`config.mk`:
```
export PLATFORM = ihp-sg13g2
export DESIGN_NAME = led_display_scheduler
export DESIGN_NICKNAME = d
export VERILOG_FILES = /design/src/rtl/led_display_scheduler.sv
export SDC_FILE = /design/constraint.sdc
export NUM_CORES = 1
export LEC_CHECK = 0
export ABC_AREA = 1
export BUFFER_PORTS_ARGS = -buffer_cell sg13g2_buf_4
export CORE_MARGIN = 30
export CORE_UTILIZATION = 53
export DETAILED_ROUTE_END_ITERATION = 8
export PLACE_DENSITY_LB_ADDON = 0.3
export SLEW_MARGIN = 25
export SYNTH_ARGS = -nofsm -noshare
export SYNTH_HDL_FRONTEND = slang
export SYNTH_SLANG_ARGS = --single-unit
```
`constraint.sdc`:
```
create_clock -name clock -period 1.6 [get_ports clock]
set_input_delay 0.48 -clock clock [delete_from_list [all_inputs] [get_ports clock]]
set_output_delay 0.48 -clock clock [all_outputs]
set_load 0.005 [all_outputs]
```
`src/rtl/led_display_scheduler.sv`:
```
// Shares the 8-LED bar between a bouncing scan dot and a volume bar graph, with a built-in step prescaler.
// Optional peak-hold marker is enabled by defining PEAK_HOLD_EN.
module led_display_scheduler #(
   parameter int TICK_DIV   = 50_000_000,
   parameter int HOLD_TICKS = 3
) (
   input  logic       clock,
   input  logic       reset,
   input  logic       enable,
   input  logic       vol_valid,
   output logic       vol_ready,
   input  logic [3:0] vol_level,
   output logic       step_tick,
   output logic       mode,
   output logic [7:0] LEDR
);

   // state  | meaning
   // SCAN   | LEDR shows the bouncing dot at pos
   // VOLUME | LEDR shows the bar for lvl; pos/dir frozen until hold expires
   typedef enum logic {SCAN = 1'b0, VOLUME = 1'b1} state_t;

   localparam int CNT_W  = $clog2(TICK_DIV);
   localparam int HOLD_W = $clog2(HOLD_TICKS + 1);

   state_t            state_q, state_nx;
   logic [CNT_W-1:0]  cnt_q;
   logic              tick_q;
   logic [2:0]        pos_q, pos_nx;
   logic              dir_q, dir_nx;
   logic [3:0]        lvl_q, lvl_nx;
   logic [HOLD_W-1:0] hold_q, hold_nx;
   logic [7:0]        led_nx;
   logic [3:0]        lvl_clamped;
   logic              accept;
   logic              step;
`ifdef PEAK_HOLD_EN
   logic [3:0]        peak_q, peak_nx;
`endif

   assign lvl_clamped = (vol_level > 4'd8) ? 4'd8 : vol_level;
   assign accept      = vol_valid & vol_ready;
   assign step        = tick_q & enable;
   assign step_tick   = step;
   assign mode        = (state_q == VOLUME);

   always_comb begin
      state_nx = state_q;
      pos_nx   = pos_q;
      dir_nx   = dir_q;
      lvl_nx   = lvl_q;
      hold_nx  = hold_q;
`ifdef PEAK_HOLD_EN
      peak_nx  = peak_q;
      if (accept && lvl_clamped > peak_q)
         peak_nx = lvl_clamped;
      else if (!accept && step && state_q == SCAN && peak_q != 4'd0)
         peak_nx = peak_q - 4'd1;
`endif
      // Accept always wins over a coincident step, in either state.
      if (accept) begin
         state_nx = VOLUME;
         lvl_nx   = lvl_clamped;
         hold_nx  = HOLD_W'(HOLD_TICKS);
      end else if (step) begin
         unique case (state_q)
            SCAN: begin
               if (!dir_q) begin
                  if (pos_q == 3'd7) begin
                     pos_nx = 3'd6;
                     dir_nx = 1'b1;
                  end else begin
                     pos_nx = pos_q + 3'd1;
                  end
               end else begin
                  if (pos_q == 3'd0) begin
                     pos_nx = 3'd1;
                     dir_nx = 1'b0;
                  end else begin
                     pos_nx = pos_q - 3'd1;
                  end
               end
            end
            VOLUME: begin
               if (hold_q == HOLD_W'(1))
                  state_nx = SCAN;
               else
                  hold_nx = hold_q - HOLD_W'(1);
            end
            default: state_nx = SCAN;
         endcase
      end
   end

   always_comb begin
      led_nx = 8'h00;
      if (state_nx == VOLUME) begin
         for (int i = 0; i < 8; i++)
            led_nx[i] = (4'(i) < lvl_nx);
`ifdef PEAK_HOLD_EN
         if (peak_nx > lvl_nx)
            led_nx[3'(peak_nx - 4'd1)] = 1'b1;
`endif
      end else begin
         led_nx = 8'h01 << pos_nx;
      end
   end

   always_ff @(posedge clock) begin
      if (reset) begin
         cnt_q  <= '0;
         tick_q <= 1'b0;
      end else if (enable) begin
         if (cnt_q == CNT_W'(TICK_DIV - 1)) begin
            cnt_q  <= '0;
            tick_q <= 1'b1;
         end else begin
            cnt_q  <= cnt_q + CNT_W'(1);
            tick_q <= 1'b0;
         end
      end else begin
         tick_q <= 1'b0;
      end
   end

   always_ff @(posedge clock) begin
      if (reset) begin
         state_q   <= SCAN;
         pos_q     <= 3'd0;
         dir_q     <= 1'b0;
         lvl_q     <= 4'd0;
         hold_q    <= '0;
         vol_ready <= 1'b0;
         LEDR      <= 8'h01;
`ifdef PEAK_HOLD_EN
         peak_q    <= 4'd0;
`endif
      end else begin
         state_q   <= state_nx;
         pos_q     <= pos_nx;
         dir_q     <= dir_nx;
         lvl_q     <= lvl_nx;
         hold_q    <= hold_nx;
         vol_ready <= 1'b1;
         LEDR      <= led_nx;
`ifdef PEAK_HOLD_EN
         peak_q    <= peak_nx;
`endif
      end
   end

endmodule

```
==> results of run 1 <==
## Yosys cell counts, drive strengths merged
library cell  instances
nand2b                8
xor2                  1
a22oi                 4
nor2                 46
nor3                 16
nand4                 2
a21oi                26
nor4                  1
dfrbpq               47
buf                   6
nand3b                1
a221oi                3
nand3                16
nand2                33
and2                  5
o21ai                13
and3                  1
nor2b                 7
inv                  36
tiehi                 1
## logic make-up after synthesis
| group | share of synthesized area, % |
|---|---|
| and+or+nand+nor | 27.6 |
| DFF | 55.4 |
| AOI/OAI and AO/OA | 10.6 |
| buffers and inverters | 5.93 |
| xor gates and xnor gates | 0.349 |
| other | 0.175 |
## worst min-delay path by stage
stage / start / endpoint / slack [ns] / cells past startpoint
6_report: cnt_q[22] / cnt_q[22] / 0.29 / 2
3_3_place_gp: cnt_q[22] / cnt_q[22] / 0.28 / 2
5_1_grt: cnt_q[22] / cnt_q[22] / 0.31 / 2
2_1_floorplan: cnt_q[22] / cnt_q[22] / 0.27 / 2
4_1_cts: cnt_q[22] / cnt_q[22] / 0.29 / 2
3_5_place_dp: cnt_q[22] / cnt_q[22] / 0.28 / 2
## through the flow
step | TNS [ns] | std cells | total power [uW]
2_1_floorplan | 0 | 319 | 1710
3_3_place_gp | 0 | 349 | 1750
3_5_place_dp | -0.119 | 349 | 1760
4_1_cts | 0 | 359 | 2210
5_1_grt | 0 | 359 | 2260
6_report | 0 | 359 | 2190
## worst max-delay path, delay by kind of cell
kind,cells,cell delay [ns]
compound gates,1,0.08
buf+inv,2,0.15
simple gates,7,0.83
## area by class of cell
type	instances	area, sq um
clock buffers	9	131
clock inverters	1	5.44
fillers	410	2710
inverters	36	196
multi-input cells	183	1600
flip-flops and latches	47	2300
tie cells	47	341
repair buffers	36	392
## where the power goes
part	total [uW]	internal, uW	switching, uW
Clock	451	208	242
Combinational	113	44.4	68.8
Sequential	1620	1620	8.55
## metal layers
| metal | GRT usage [%] | share of wire, % |
|---|---|---|
| Metal2 | 11.6 | 56 |
| Metal3 | 6.09 | 41 |
| Metal4 | 0 | 2.3 |
| Metal5 | 0 | 0 |
## registers in the layout (all words and copies together), names as in the netlist
register / count
LEDR: 8
cnt_q: 26
dir_q: 1
hold_q: 2
lvl_q: 4
mode: 1
pos_q: 3
tick_q: 1
vol_ready: 1
==> metrics.md, run 1 <==
| Metric | Value |
|---|---|
| First-pass GRT wire length | 10700 microns |
| Global route overflow | 0 |
| Achievable Freq | 704 MHz |
| Area share of the leading cell type in the synthesized netlist | 55.4% |
| Metal2 Wirelength | 3700 microns |
| Total track usage | 4.26% |
| Gpl congestion | 0.477 |
| Antenna cell count | 0 |
| Full die area | 0.0221 sq mm |
| Status | complete, no violations |
| Pre-Repair DR Iteration Count | 4 |
| Tap cell instance count | 0 |
| DRT iter0 DRCs | 112 |
| Wirelength per Cell | 18.3 microns |
| Layout Utilization | 64.7% |
| Minimum clock period | 1.42 ns |
| Fraction of layout cells with a size suffix above 1 | 10.0% |
| Ranking of synthesized cells by area | dfrbpq_1 (55%), nor2_1 (7.9%), a21oi_1 (5.7%) |
| CTS Buf Count | 9 |
| Actual slew at the worst max-slew pin | 0.266 ns |
| Fin crit share | 88.8% |
| Drt drc | 0 |
| CTS resizes | 0 |
| Worst setup margin | 0.179 ns |
| CP Max Fanout | 6 |
| Worst-Skew Late Latency | 0.23 ns |
| Area after DPL | 0.00483 sq mm |
| Yosys top cell by area | dfrbpq_1 |
| Synthesized flop and latch total | 47 |
| Die height | 149 microns |
| CP Class | input pin to flip-flop |
| Area delta synth->final | 19.5% |
| Worst setup SP type | input pin |
| WHS | 0.291 ns |
| DPL Wire Length | 5380 microns |
| Commonest cells after routing, fill and taps aside | dfrbpq_1 (47), tiehi (47), nor2_1 (45) |
| Initial Util | 54.2% |
| Slew margin rel. | 89.4% |
| Peak supply drop | 2560 uV |
| R2r endpoint | cnt_q[20] |
| Core area | 0.00768 sq mm |
| Final clock skew | 0.00526 ns |
| DR WL Metal3 | 2720 microns |
| CP arrival | 1.53 ns |
| Hold Buf Count CTS | 0 |
| Post-Route WL | 6580 microns |
| Cell variety after synth | 25 |
| Hold Fails Final Rpt | 0 |
| Leakage | 0.188 uW |
| CP peak stage delay | 0.22 ns |
| Vias | 1927 |
| Slowest cell on crit path | nor3_2 |
| CP endpoint | LEDR[2] |
| Num ports | 19 |
| Register area share after synthesis | 55.4% |
| Dpl ws | -0.0429 ns |
| Critical Path Start | enable |
| Layout Nets | 368 |
| WP data required | 1.71 ns |
| RSZ-0062 raised after global routing | false |
| Worst-path clk slew | 0.04 ns |
| Vias in the first global route | 1871 |
| Pins Over Slew Limit | 0 |
| Hold Path Class | flip-flop to flip-flop |
| # Post-CTS Setup Buffers | 0 |
| Ys Warns | 1 |
| Clock Sinks | 47 |
| H-tree levels | 3 |
| CTS tree | built |
| Final instance area | 0.00497 sq mm |
| # setup viols final | 0 |
| R2R Setup Slk | 0.29 ns |
| Synthesized area | 0.00416 sq mm |
| Max Root-Sink Buffers | 2 |
| ANT nets after route | 0 |
| Crit end category | flip-flop |
| Mapped Cells | 273 |
| Die Wd | 149 microns |
| Largest net degree at the start of global routing | 9 |
| IO Port Bufs | 18 |
| Max-cap violations | 0 |
| Pwr dens | 440 mW/mm^2 |
| # rows | 23 |
| Root Buffer Master | buf_4 |
| Number of antenna violations at the first check in global routing | 0 |
| Vias per inst | 5.37 |
| Avg Cell Area, Syn | 15.2 sq um |
| Max-fanout violation count | 0 |
| Reg2reg start | cnt_q[14] |
| WL Metal4 | 154 microns |
| Crit path cell chain | buf_4 -> nand2_1 -> nor3_2 -> inv_1 -> o21ai_1 -> nor2b_1 -> nand2_1 -> nor2_1 -> nor3_1 -> nor2_1 |
| Worst R2R Path Depth | 8 |
No activity file was read; power rests on OpenSTA's default activity.
==> inputs of run 2 (changes only) <==
--- a/config.mk
+++ b/config.mk
@@ -9,6 +9,7 @@
 export BUFFER_PORTS_ARGS = -buffer_cell sg13g2_buf_4
 export CORE_MARGIN = 30
 export CORE_UTILIZATION = 53
+export CTS_BUF_LIST = sg13g2_buf_8 sg13g2_buf_16
 export DETAILED_ROUTE_END_ITERATION = 8
 export PLACE_DENSITY_LB_ADDON = 0.3
 export SLEW_MARGIN = 25
==> run 2 against run 1 <==
- routed wire length down 0.36%
- power up 11%
- combinational power hardly changed
- first-iteration DRC count rose by 9.8%
- maximum frequency decreased by 4.4%
- via count barely moved
==> metrics.md, run 2 (synthesized netlist as in run 1, its figures left out) <==
| Metric | Value |
|---|---|
| Fraction of layout cells with a size suffix above 1 | 10.0% (unchanged) |
| Hold Path End | cnt_q[22] |
| # setup viols final | 0 (unchanged) |
| Pre-Repair DR Iteration Count | 4 (unchanged) |
| Drt drc | 0 (unchanged) |
| RSZ-0062 raised after global routing | false |
| Worst-Skew Late Latency | 0.17 ns (-0.06 ns) |
| Hold Buf Count CTS | 0 (unchanged) |
| Layout Nets | 368 (unchanged) |
| CTS resizes | 0 (unchanged) |
| Die height | 149 microns (unchanged) |
| Peak supply drop | 2560 uV (+0.16%) |
| Commonest cells after routing, fill and taps aside | dfrbpq_1 (47), tiehi (47), nor2_1 (45) |
| Post-Place Cells | 349 (unchanged) |
| Largest regs | cnt_q (26), LEDR (8), lvl_q (4) |
| Leakage | 0.187 uW (-0.82%) |
| CP Max Fanout | 6 (unchanged) |
| GRT Metal2 Usage | 11.4% (-0.19 points) |
| Worst R2R Path Depth | 8 (unchanged) |
| DPL Wire Length | 5380 microns (unchanged) |
| Max-cap violations | 0 (unchanged) |
| ANT nets after route | 0 (unchanged) |
| Setup tns final | 0 ns (unchanged) |
| Final instance area | 0.00505 sq mm (+1.6%) |
| Initial Util | 54.2% (unchanged) |
| Vias | 1926 (-0.052%) |
| Grt Metal4 use | 0% (unchanged) |
| CTS Buf Count | 9 (unchanged) |
| CP Class | input pin to flip-flop |
| Minimum clock period | 1.49 ns (+0.0656 ns) |
| Family with the most delay on the worst path | simple AND/OR/NAND/NOR gates |
| Area delta synth->final | 21.5% |
| Hold depth | 2 (unchanged) |
| Clock Sinks | 47 (unchanged) |
| CP Buf/Inv Count | 2 (unchanged) |
| Largest net degree at the start of global routing | 9 (unchanged) |
| WHS | 0.287 ns (-0.00420 ns) |
| Hold Crit Start | cnt_q[22] |
| Slowest cell on crit path | nor3_2 |
| WP data required | 1.65 ns (-0.06 ns) |
| Global route overflow | 0 (unchanged) |
| Reg2reg start | cnt_q[14] |
| Tap cell instance count | 0 (unchanged) |
| Num ports | 19 (unchanged) |
| # rows | 23 (unchanged) |
| Root Buffer Master | buf_8 |
| Hold Fails Final Rpt | 0 (unchanged) |
| Actual slew at the worst max-slew pin | 0.258 ns (-0.00763 ns) |
| Vias in the first global route | 1885 (+0.75%) |
| Core area | 0.00768 sq mm (unchanged) |
| CTS tree | built |
| Hold Path Class | flip-flop to flip-flop |
| Antenna cell count | 0 (unchanged) |
| Slew margin rel. | 89.7% (+0.30 points) |
| Post-Route WL | 6550 microns (-0.36%) |
| Worst-path clk slew | 0.03 ns (about the same) |
| Crit path cell chain | buf_4 -> nand2_1 -> nor3_2 -> inv_1 -> o21ai_1 -> nor2b_1 -> nand2_1 -> nor2_1 -> nor3_1 -> nor2_1 |
| Final clock skew | 0.00316 ns (-0.00210 ns) |
| Largest Register | cnt_q |
| CP arrival | 1.53 ns (about the same) |
| Pwr dens | 482 mW/mm^2 (+9.5%) |
| IO Port Bufs | 18 (unchanged) |
| Max Root-Sink Buffers | 2 (unchanged) |
| Post-Layout Cell Count | 359 (unchanged) |
| Max reg flops | 26 (unchanged) |
| Fin crit share | 92.9% (+4.1 points) |
| Max-fanout violation count | 0 (unchanged) |
| H-tree levels | 3 (unchanged) |
| Critical Path Start | enable |
| First-pass GRT wire length | 10700 microns (about the same) |
| Gpl congestion | 0.477 (unchanged) |
| Wirelength per Cell | 18.3 microns (-0.36%) |
| Grt peak-use layer | Metal2 |
| Pins Over Slew Limit | 0 (unchanged) |
| Total track usage | 4.25% (-0.0045 points) |
| Crit end category | flip-flop |
| Worst setup SP type | input pin |
| Area after DPL | 0.00483 sq mm (unchanged) |
| GR Util Metal3 | 6.22% (+0.13 points) |
| R2r endpoint | cnt_q[20] |
| R2R Setup Slk | 0.30 ns (about the same) |
| Status | complete, no violations |
| Vias per inst | 5.36 (about the same) |
| # Post-CTS Setup Buffers | 0 (unchanged) |
| CP peak stage delay | 0.22 ns (about the same) |
| DRT iter0 DRCs | 123 (+9.8%) |
| Die Wd | 149 microns (unchanged) |
| Achievable Freq | 673 MHz (-4.4%) |
| Full die area | 0.0221 sq mm (unchanged) |
| Number of antenna violations at the first check in global routing | 0 (unchanged) |
-- run 2: where the power goes --
group,internal (uW),switching [uW]
clock,415,277
combinational,44.4,68.9
sequential,1620,8.55
-- run 2: how the worst max path moves through the flow --
stage	to	slack [ns]	cells past startpoint
CTS	LEDR[2]	0.14	10
floorplan	cnt_q[23]	0.07	8
finish	LEDR[2]	0.11	10
detailed placement	LEDR[2]	-0.04	10
global route	LEDR[1]	0.06	10
global placement	LEDR[3]	0.05	10
-- run 2: routing by layer --
layer / wire length [microns] / vias up
Metal5: 0 / -
Metal2: 3640 / 834
Metal4: 228 / 0
Metal3: 2690 / 39
Metal1: - / 1053
-- run 2: layout make-up --
cell class / instances / area [sq um]
tie: 47 / 341
multi-input combinational: 183 / 1600
sequential: 47 / 2300
clock inverter: 1 / 5.44
inverter: 36 / 196
clock buffer: 9 / 212
timing repair buffer: 36 / 392
fill: 402 / 2630
-- run 2: metrics by stage --
step	worst slack (ns)	total power (uW)	utilization [%]
4_1_cts	0.142	2450	65.8
6_report	0.113	2440	65.8
3_5_place_dp	-0.0429	1760	62.9
3_3_place_gp	0.0483	1750	62.9
2_1_floorplan	0.0659	1710	-
5_1_grt	0.0639	2510	65.8
-- run 2: worst register-to-register path, stage by stage, from the launching register on --
cell and delay, ns:
dfrbpq_1 0.20, nand3_1 0.10, nor2_1 0.13, nand3_1 0.09
nor4_1 0.22, a21oi_1 0.15, buf_1 0.17, o21ai_1 0.07
a21oi_1 0.05
==> inputs of run 3 (changes only) <==
--- a/config.mk
+++ b/config.mk
@@ -5,11 +5,10 @@
 export SDC_FILE = /design/constraint.sdc
 export NUM_CORES = 1
 export LEC_CHECK = 0
-export ABC_AREA = 1
 export BUFFER_PORTS_ARGS = -buffer_cell sg13g2_buf_4
 export CORE_MARGIN = 30
-export CORE_UTILIZATION = 53
-export CTS_BUF_LIST = sg13g2_buf_8 sg13g2_buf_16
+export CORE_UTILIZATION = 55
+export CTS_BUF_LIST = sg13g2_buf_4 sg13g2_buf_8
 export DETAILED_ROUTE_END_ITERATION = 8
 export PLACE_DENSITY_LB_ADDON = 0.3
 export SLEW_MARGIN = 25
==> constraint.sdc (replaced) <==
create_clock -name clock -period 1.8 [get_ports clock]
set_input_delay 0.54 -clock clock [delete_from_list [all_inputs] [get_ports clock]]
set_output_delay 0.54 -clock clock [all_outputs]
set_load 0.005 [all_outputs]
==> run 3 against run 2 <==
- sequential share of layout area fell by 1.9 points
- cell area rose by 4.3%
- via count rose by 4.8%
- area after synthesis rose by 11%
- register-to-register slack improved by 0.08 ns
- clock power fell by 42%
- clock skew barely moved
- non-clock buffer count fell by 8
- highest routed layer is now Metal5
- flip-flop and latch count did not move
- cell count fell by 3.1%
- worst hold slack improved by 0.028 ns
==> metrics.md, run 3 <==
| Metric | Value |
|---|---|
| Slew margin rel. | 89.7% (about the same) |
| DRT iter0 DRCs | 94 (-24%) |
| Metal2 Wirelength | 3870 microns (+6.4%) |
| Reg2reg start | cnt_q[21] |
| Setup tns final | 0 ns (unchanged) |
| Antenna cell count | 0 (unchanged) |
| Pins Over Slew Limit | 0 (unchanged) |
| CTS resizes | 0 (unchanged) |
| Max-fanout violation count | 0 (unchanged) |
| Wirelength per Cell | 20.4 microns (+12%) |
| Commonest cells after routing, fill and taps aside | dfrbpq_1 (47), tiehi (47), nor2_1 (33) |
| Register area share after synthesis | 49.8% (-5.6 points) |
| Critical Path Start | enable |
| Peak supply drop | 4630 uV (+81%) |
| Final instance area | 0.00527 sq mm (+4.3%) |
| Clock Sinks | 47 (unchanged) |
| DPL Wire Length | 5530 microns (+2.8%) |
| Gpl congestion | 0.498 (+4.3%) |
| Global route overflow | 0 (unchanged) |
| Worst R2R Path Depth | 6 (-2) |
| Mapped Cells | 277 (+1.5%) |
| Count leader, synth | dfrbpq_1 |
| Largest Register | cnt_q |
| CP arrival | 0.95 ns (-0.58 ns) |
| Pre-Repair DR Iteration Count | 4 (unchanged) |
| Post-Route WL | 7110 microns (+8.5%) |
| Vias | 2018 (+4.8%) |
| Layout Nets | 357 (-3.0%) |
| CTS Buf Count | 9 (unchanged) |
| GRT Metal2 Usage | 11.1% (-0.32 points) |
| Hold Path Class | flip-flop to flip-flop |
| Achievable Freq | 671 MHz |
| ANT nets after route | 0 (unchanged) |
| Initial Util | 55.9% (+1.8 points) |
| Hold Path End | lvl_q[2] |
| Worst setup SP type | input pin |
| Leakage | 0.207 uW (+11%) |
| Minimum clock period | 1.49 ns |
| Actual slew at the worst max-slew pin | 0.257 ns (-0.00142 ns) |
| Total track usage | 4.20% (-0.054 points) |
| Tap cell instance count | 0 (unchanged) |
| RSZ-0062 raised after global routing | false |
| Avg Cell Area, Syn | 16.7 sq um (+9.6%) |
| Vias in the first global route | 1945 (+3.2%) |
| Area after DPL | 0.00513 sq mm (+6.2%) |
| IO Port Bufs | 18 (unchanged) |
| Largest regs | cnt_q (26), LEDR (8), lvl_q (4) |
| Grt Metal4 use | 0% (unchanged) |
| WP data required | 1.26 ns (-0.39 ns) |
| Vias per inst | 5.80 (+8.1%) |
| Pwr dens | 370 mW/mm^2 (-23%) |
| Layout Utilization | 63.7% (-2.1 points) |
| Cell variety after synth | 34 (+36%) |
| Ranking of synthesized cells by area | dfrbpq_1 (50%), nor2_1 (5.2%), nand2_1 (4.1%) |
| Largest net degree at the start of global routing | 9 (unchanged) |
| Hold Crit Start | lvl_q[2] |
| Ys Warns | 1 (unchanged) |
| R2R Setup Slk | 0.38 ns (+0.08 ns) |
| Num ports | 19 (unchanged) |
| Final clock skew | 0.00355 ns (+0.000387 ns) |
| First-pass GRT wire length | 11400 microns (+6.5%) |
| Max Root-Sink Buffers | 2 (unchanged) |
| Synthesized area | 0.00463 sq mm (+11%) |
| Full die area | 0.0230 sq mm (+4.3%) |
| Hold Buf Count CTS | 0 (unchanged) |
| Fin crit share | 82.8% |
| Yosys top cell by area | dfrbpq_1 |
| Drt drc | 0 (unchanged) |
| List of most frequent post-synthesis cells | dfrbpq_1 (47), nor2_1 (33), nand2_1 (26) |
| Fraction of layout cells with a size suffix above 1 | 10.1% (+0.030 points) |
| Status | complete, no violations |
| Synthesized flop and latch total | 47 (unchanged) |
| Die height | 152 microns (+2.1%) |
| CP Max Fanout | 7 (+1) |
| Grt peak-use layer | Metal2 |
| Max-cap violations | 0 (unchanged) |
| Hold Fails Final Rpt | 0 (unchanged) |
| CP Class | input pin to output port |
| Max reg flops | 26 (unchanged) |
| Area share of the leading cell type in the synthesized netlist | 49.8% (-5.6 points) |
| # rows | 24 (+4.3%) |
| GR Util Metal3 | 6.30% (+0.080 points) |
| WL Metal4 | 174 microns (-24%) |
| Worst-path clk slew | 0.04 ns (about the same) |
| CTS tree | built |
| Synth Flop Type | dfrbpq_1 |
| # setup viols final | 0 (unchanged) |
| Worst-Skew Late Latency | 0.23 ns (+0.06 ns) |
| Number of antenna violations at the first check in global routing | 0 (unchanged) |
| Die Wd | 152 microns (+2.1%) |
| Root Buffer Master | buf_4 |
| Crit end category | output port |
| R2r endpoint | cnt_q[20] |
| Hold depth | 2 (unchanged) |
| Area delta synth->final | 13.9% |
| DR WL Metal3 | 3010 microns (+12%) |
| Core area | 0.00827 sq mm (+7.8%) |
| # Post-CTS Setup Buffers | 0 (unchanged) |
| H-tree levels | 3 (unchanged) |
-- run 3: kinds of logic (layout without fill, tap and decap cells) --
kind of cell	after synthesis	in the layout	share of synthesized area [%]
muxes	3	3	1.18
AOI/OAI and AO/OA	37	37	7.65
buffers and inverters	24	49	4.86
DFF	47	47	49.8
and+or+nand+nor	139	139	28.2
xor gates and xnor gates	26	26	8.16
other	1	47	0.157
-- run 3: how the worst max path moves through the flow --
stage	to	slack, ns	cells after the start
final	step_tick	0.31	4
after global routing	cnt_q[22]	0.24	6
after CTS	step_tick	0.31	4
after detailed placement	LEDR[1]	0.23	7
after global placement	LEDR[1]	0.22	7
after floorplan	cnt_q[15]	0.37	7
-- run 3: metrics by stage --
| stage | cells | setup WS [ns] | total power [uW] | hold slack [ns] |
|---|---|---|---|---|
| after floorplan | 323 | 0.371 | 1530 | 0.285 |
| after detailed placement | 338 | 0.228 | 1570 | 0.306 |
| after CTS | 348 | 0.308 | 1970 | 0.319 |
| after global routing | 348 | 0.236 | 2020 | 0.343 |
| after global placement | 338 | 0.218 | 1560 | 0.310 |
| final | 348 | 0.310 | 1950 | 0.315 |
-- run 3: cell type report --
cell class	count	area [sq um]
Sequential cell	47	2300
Multi-Input combinational cell	205	2090
Fill cell	437	3000
Clock buffer	9	131
Tie cell	47	341
Clock inverter	1	5.44
Timing Repair Buffer	28	334
Inverter	11	63.5
-- run 3: worst max-delay path, stage by stage --
cell and delay [ns]:
buf_4 0.08, nand2_1 0.11, inv_2 0.10, buf_4 0.12
-- run 3: power by group --
part	internal [uW]	total, uW	switching [uW]
sequential	1430	1450	12.3
clock	185	404	219
combinational	44.0	102	57.7
total	1660	1950	289
-- run 3: layer usage --
metal / up-vias / part of all wire (%)
Metal4: 4 / 2.4
Metal5: - / 0.73
Metal2: 889 / 54
Metal3: 45 / 42
Metal1: 1080 / -
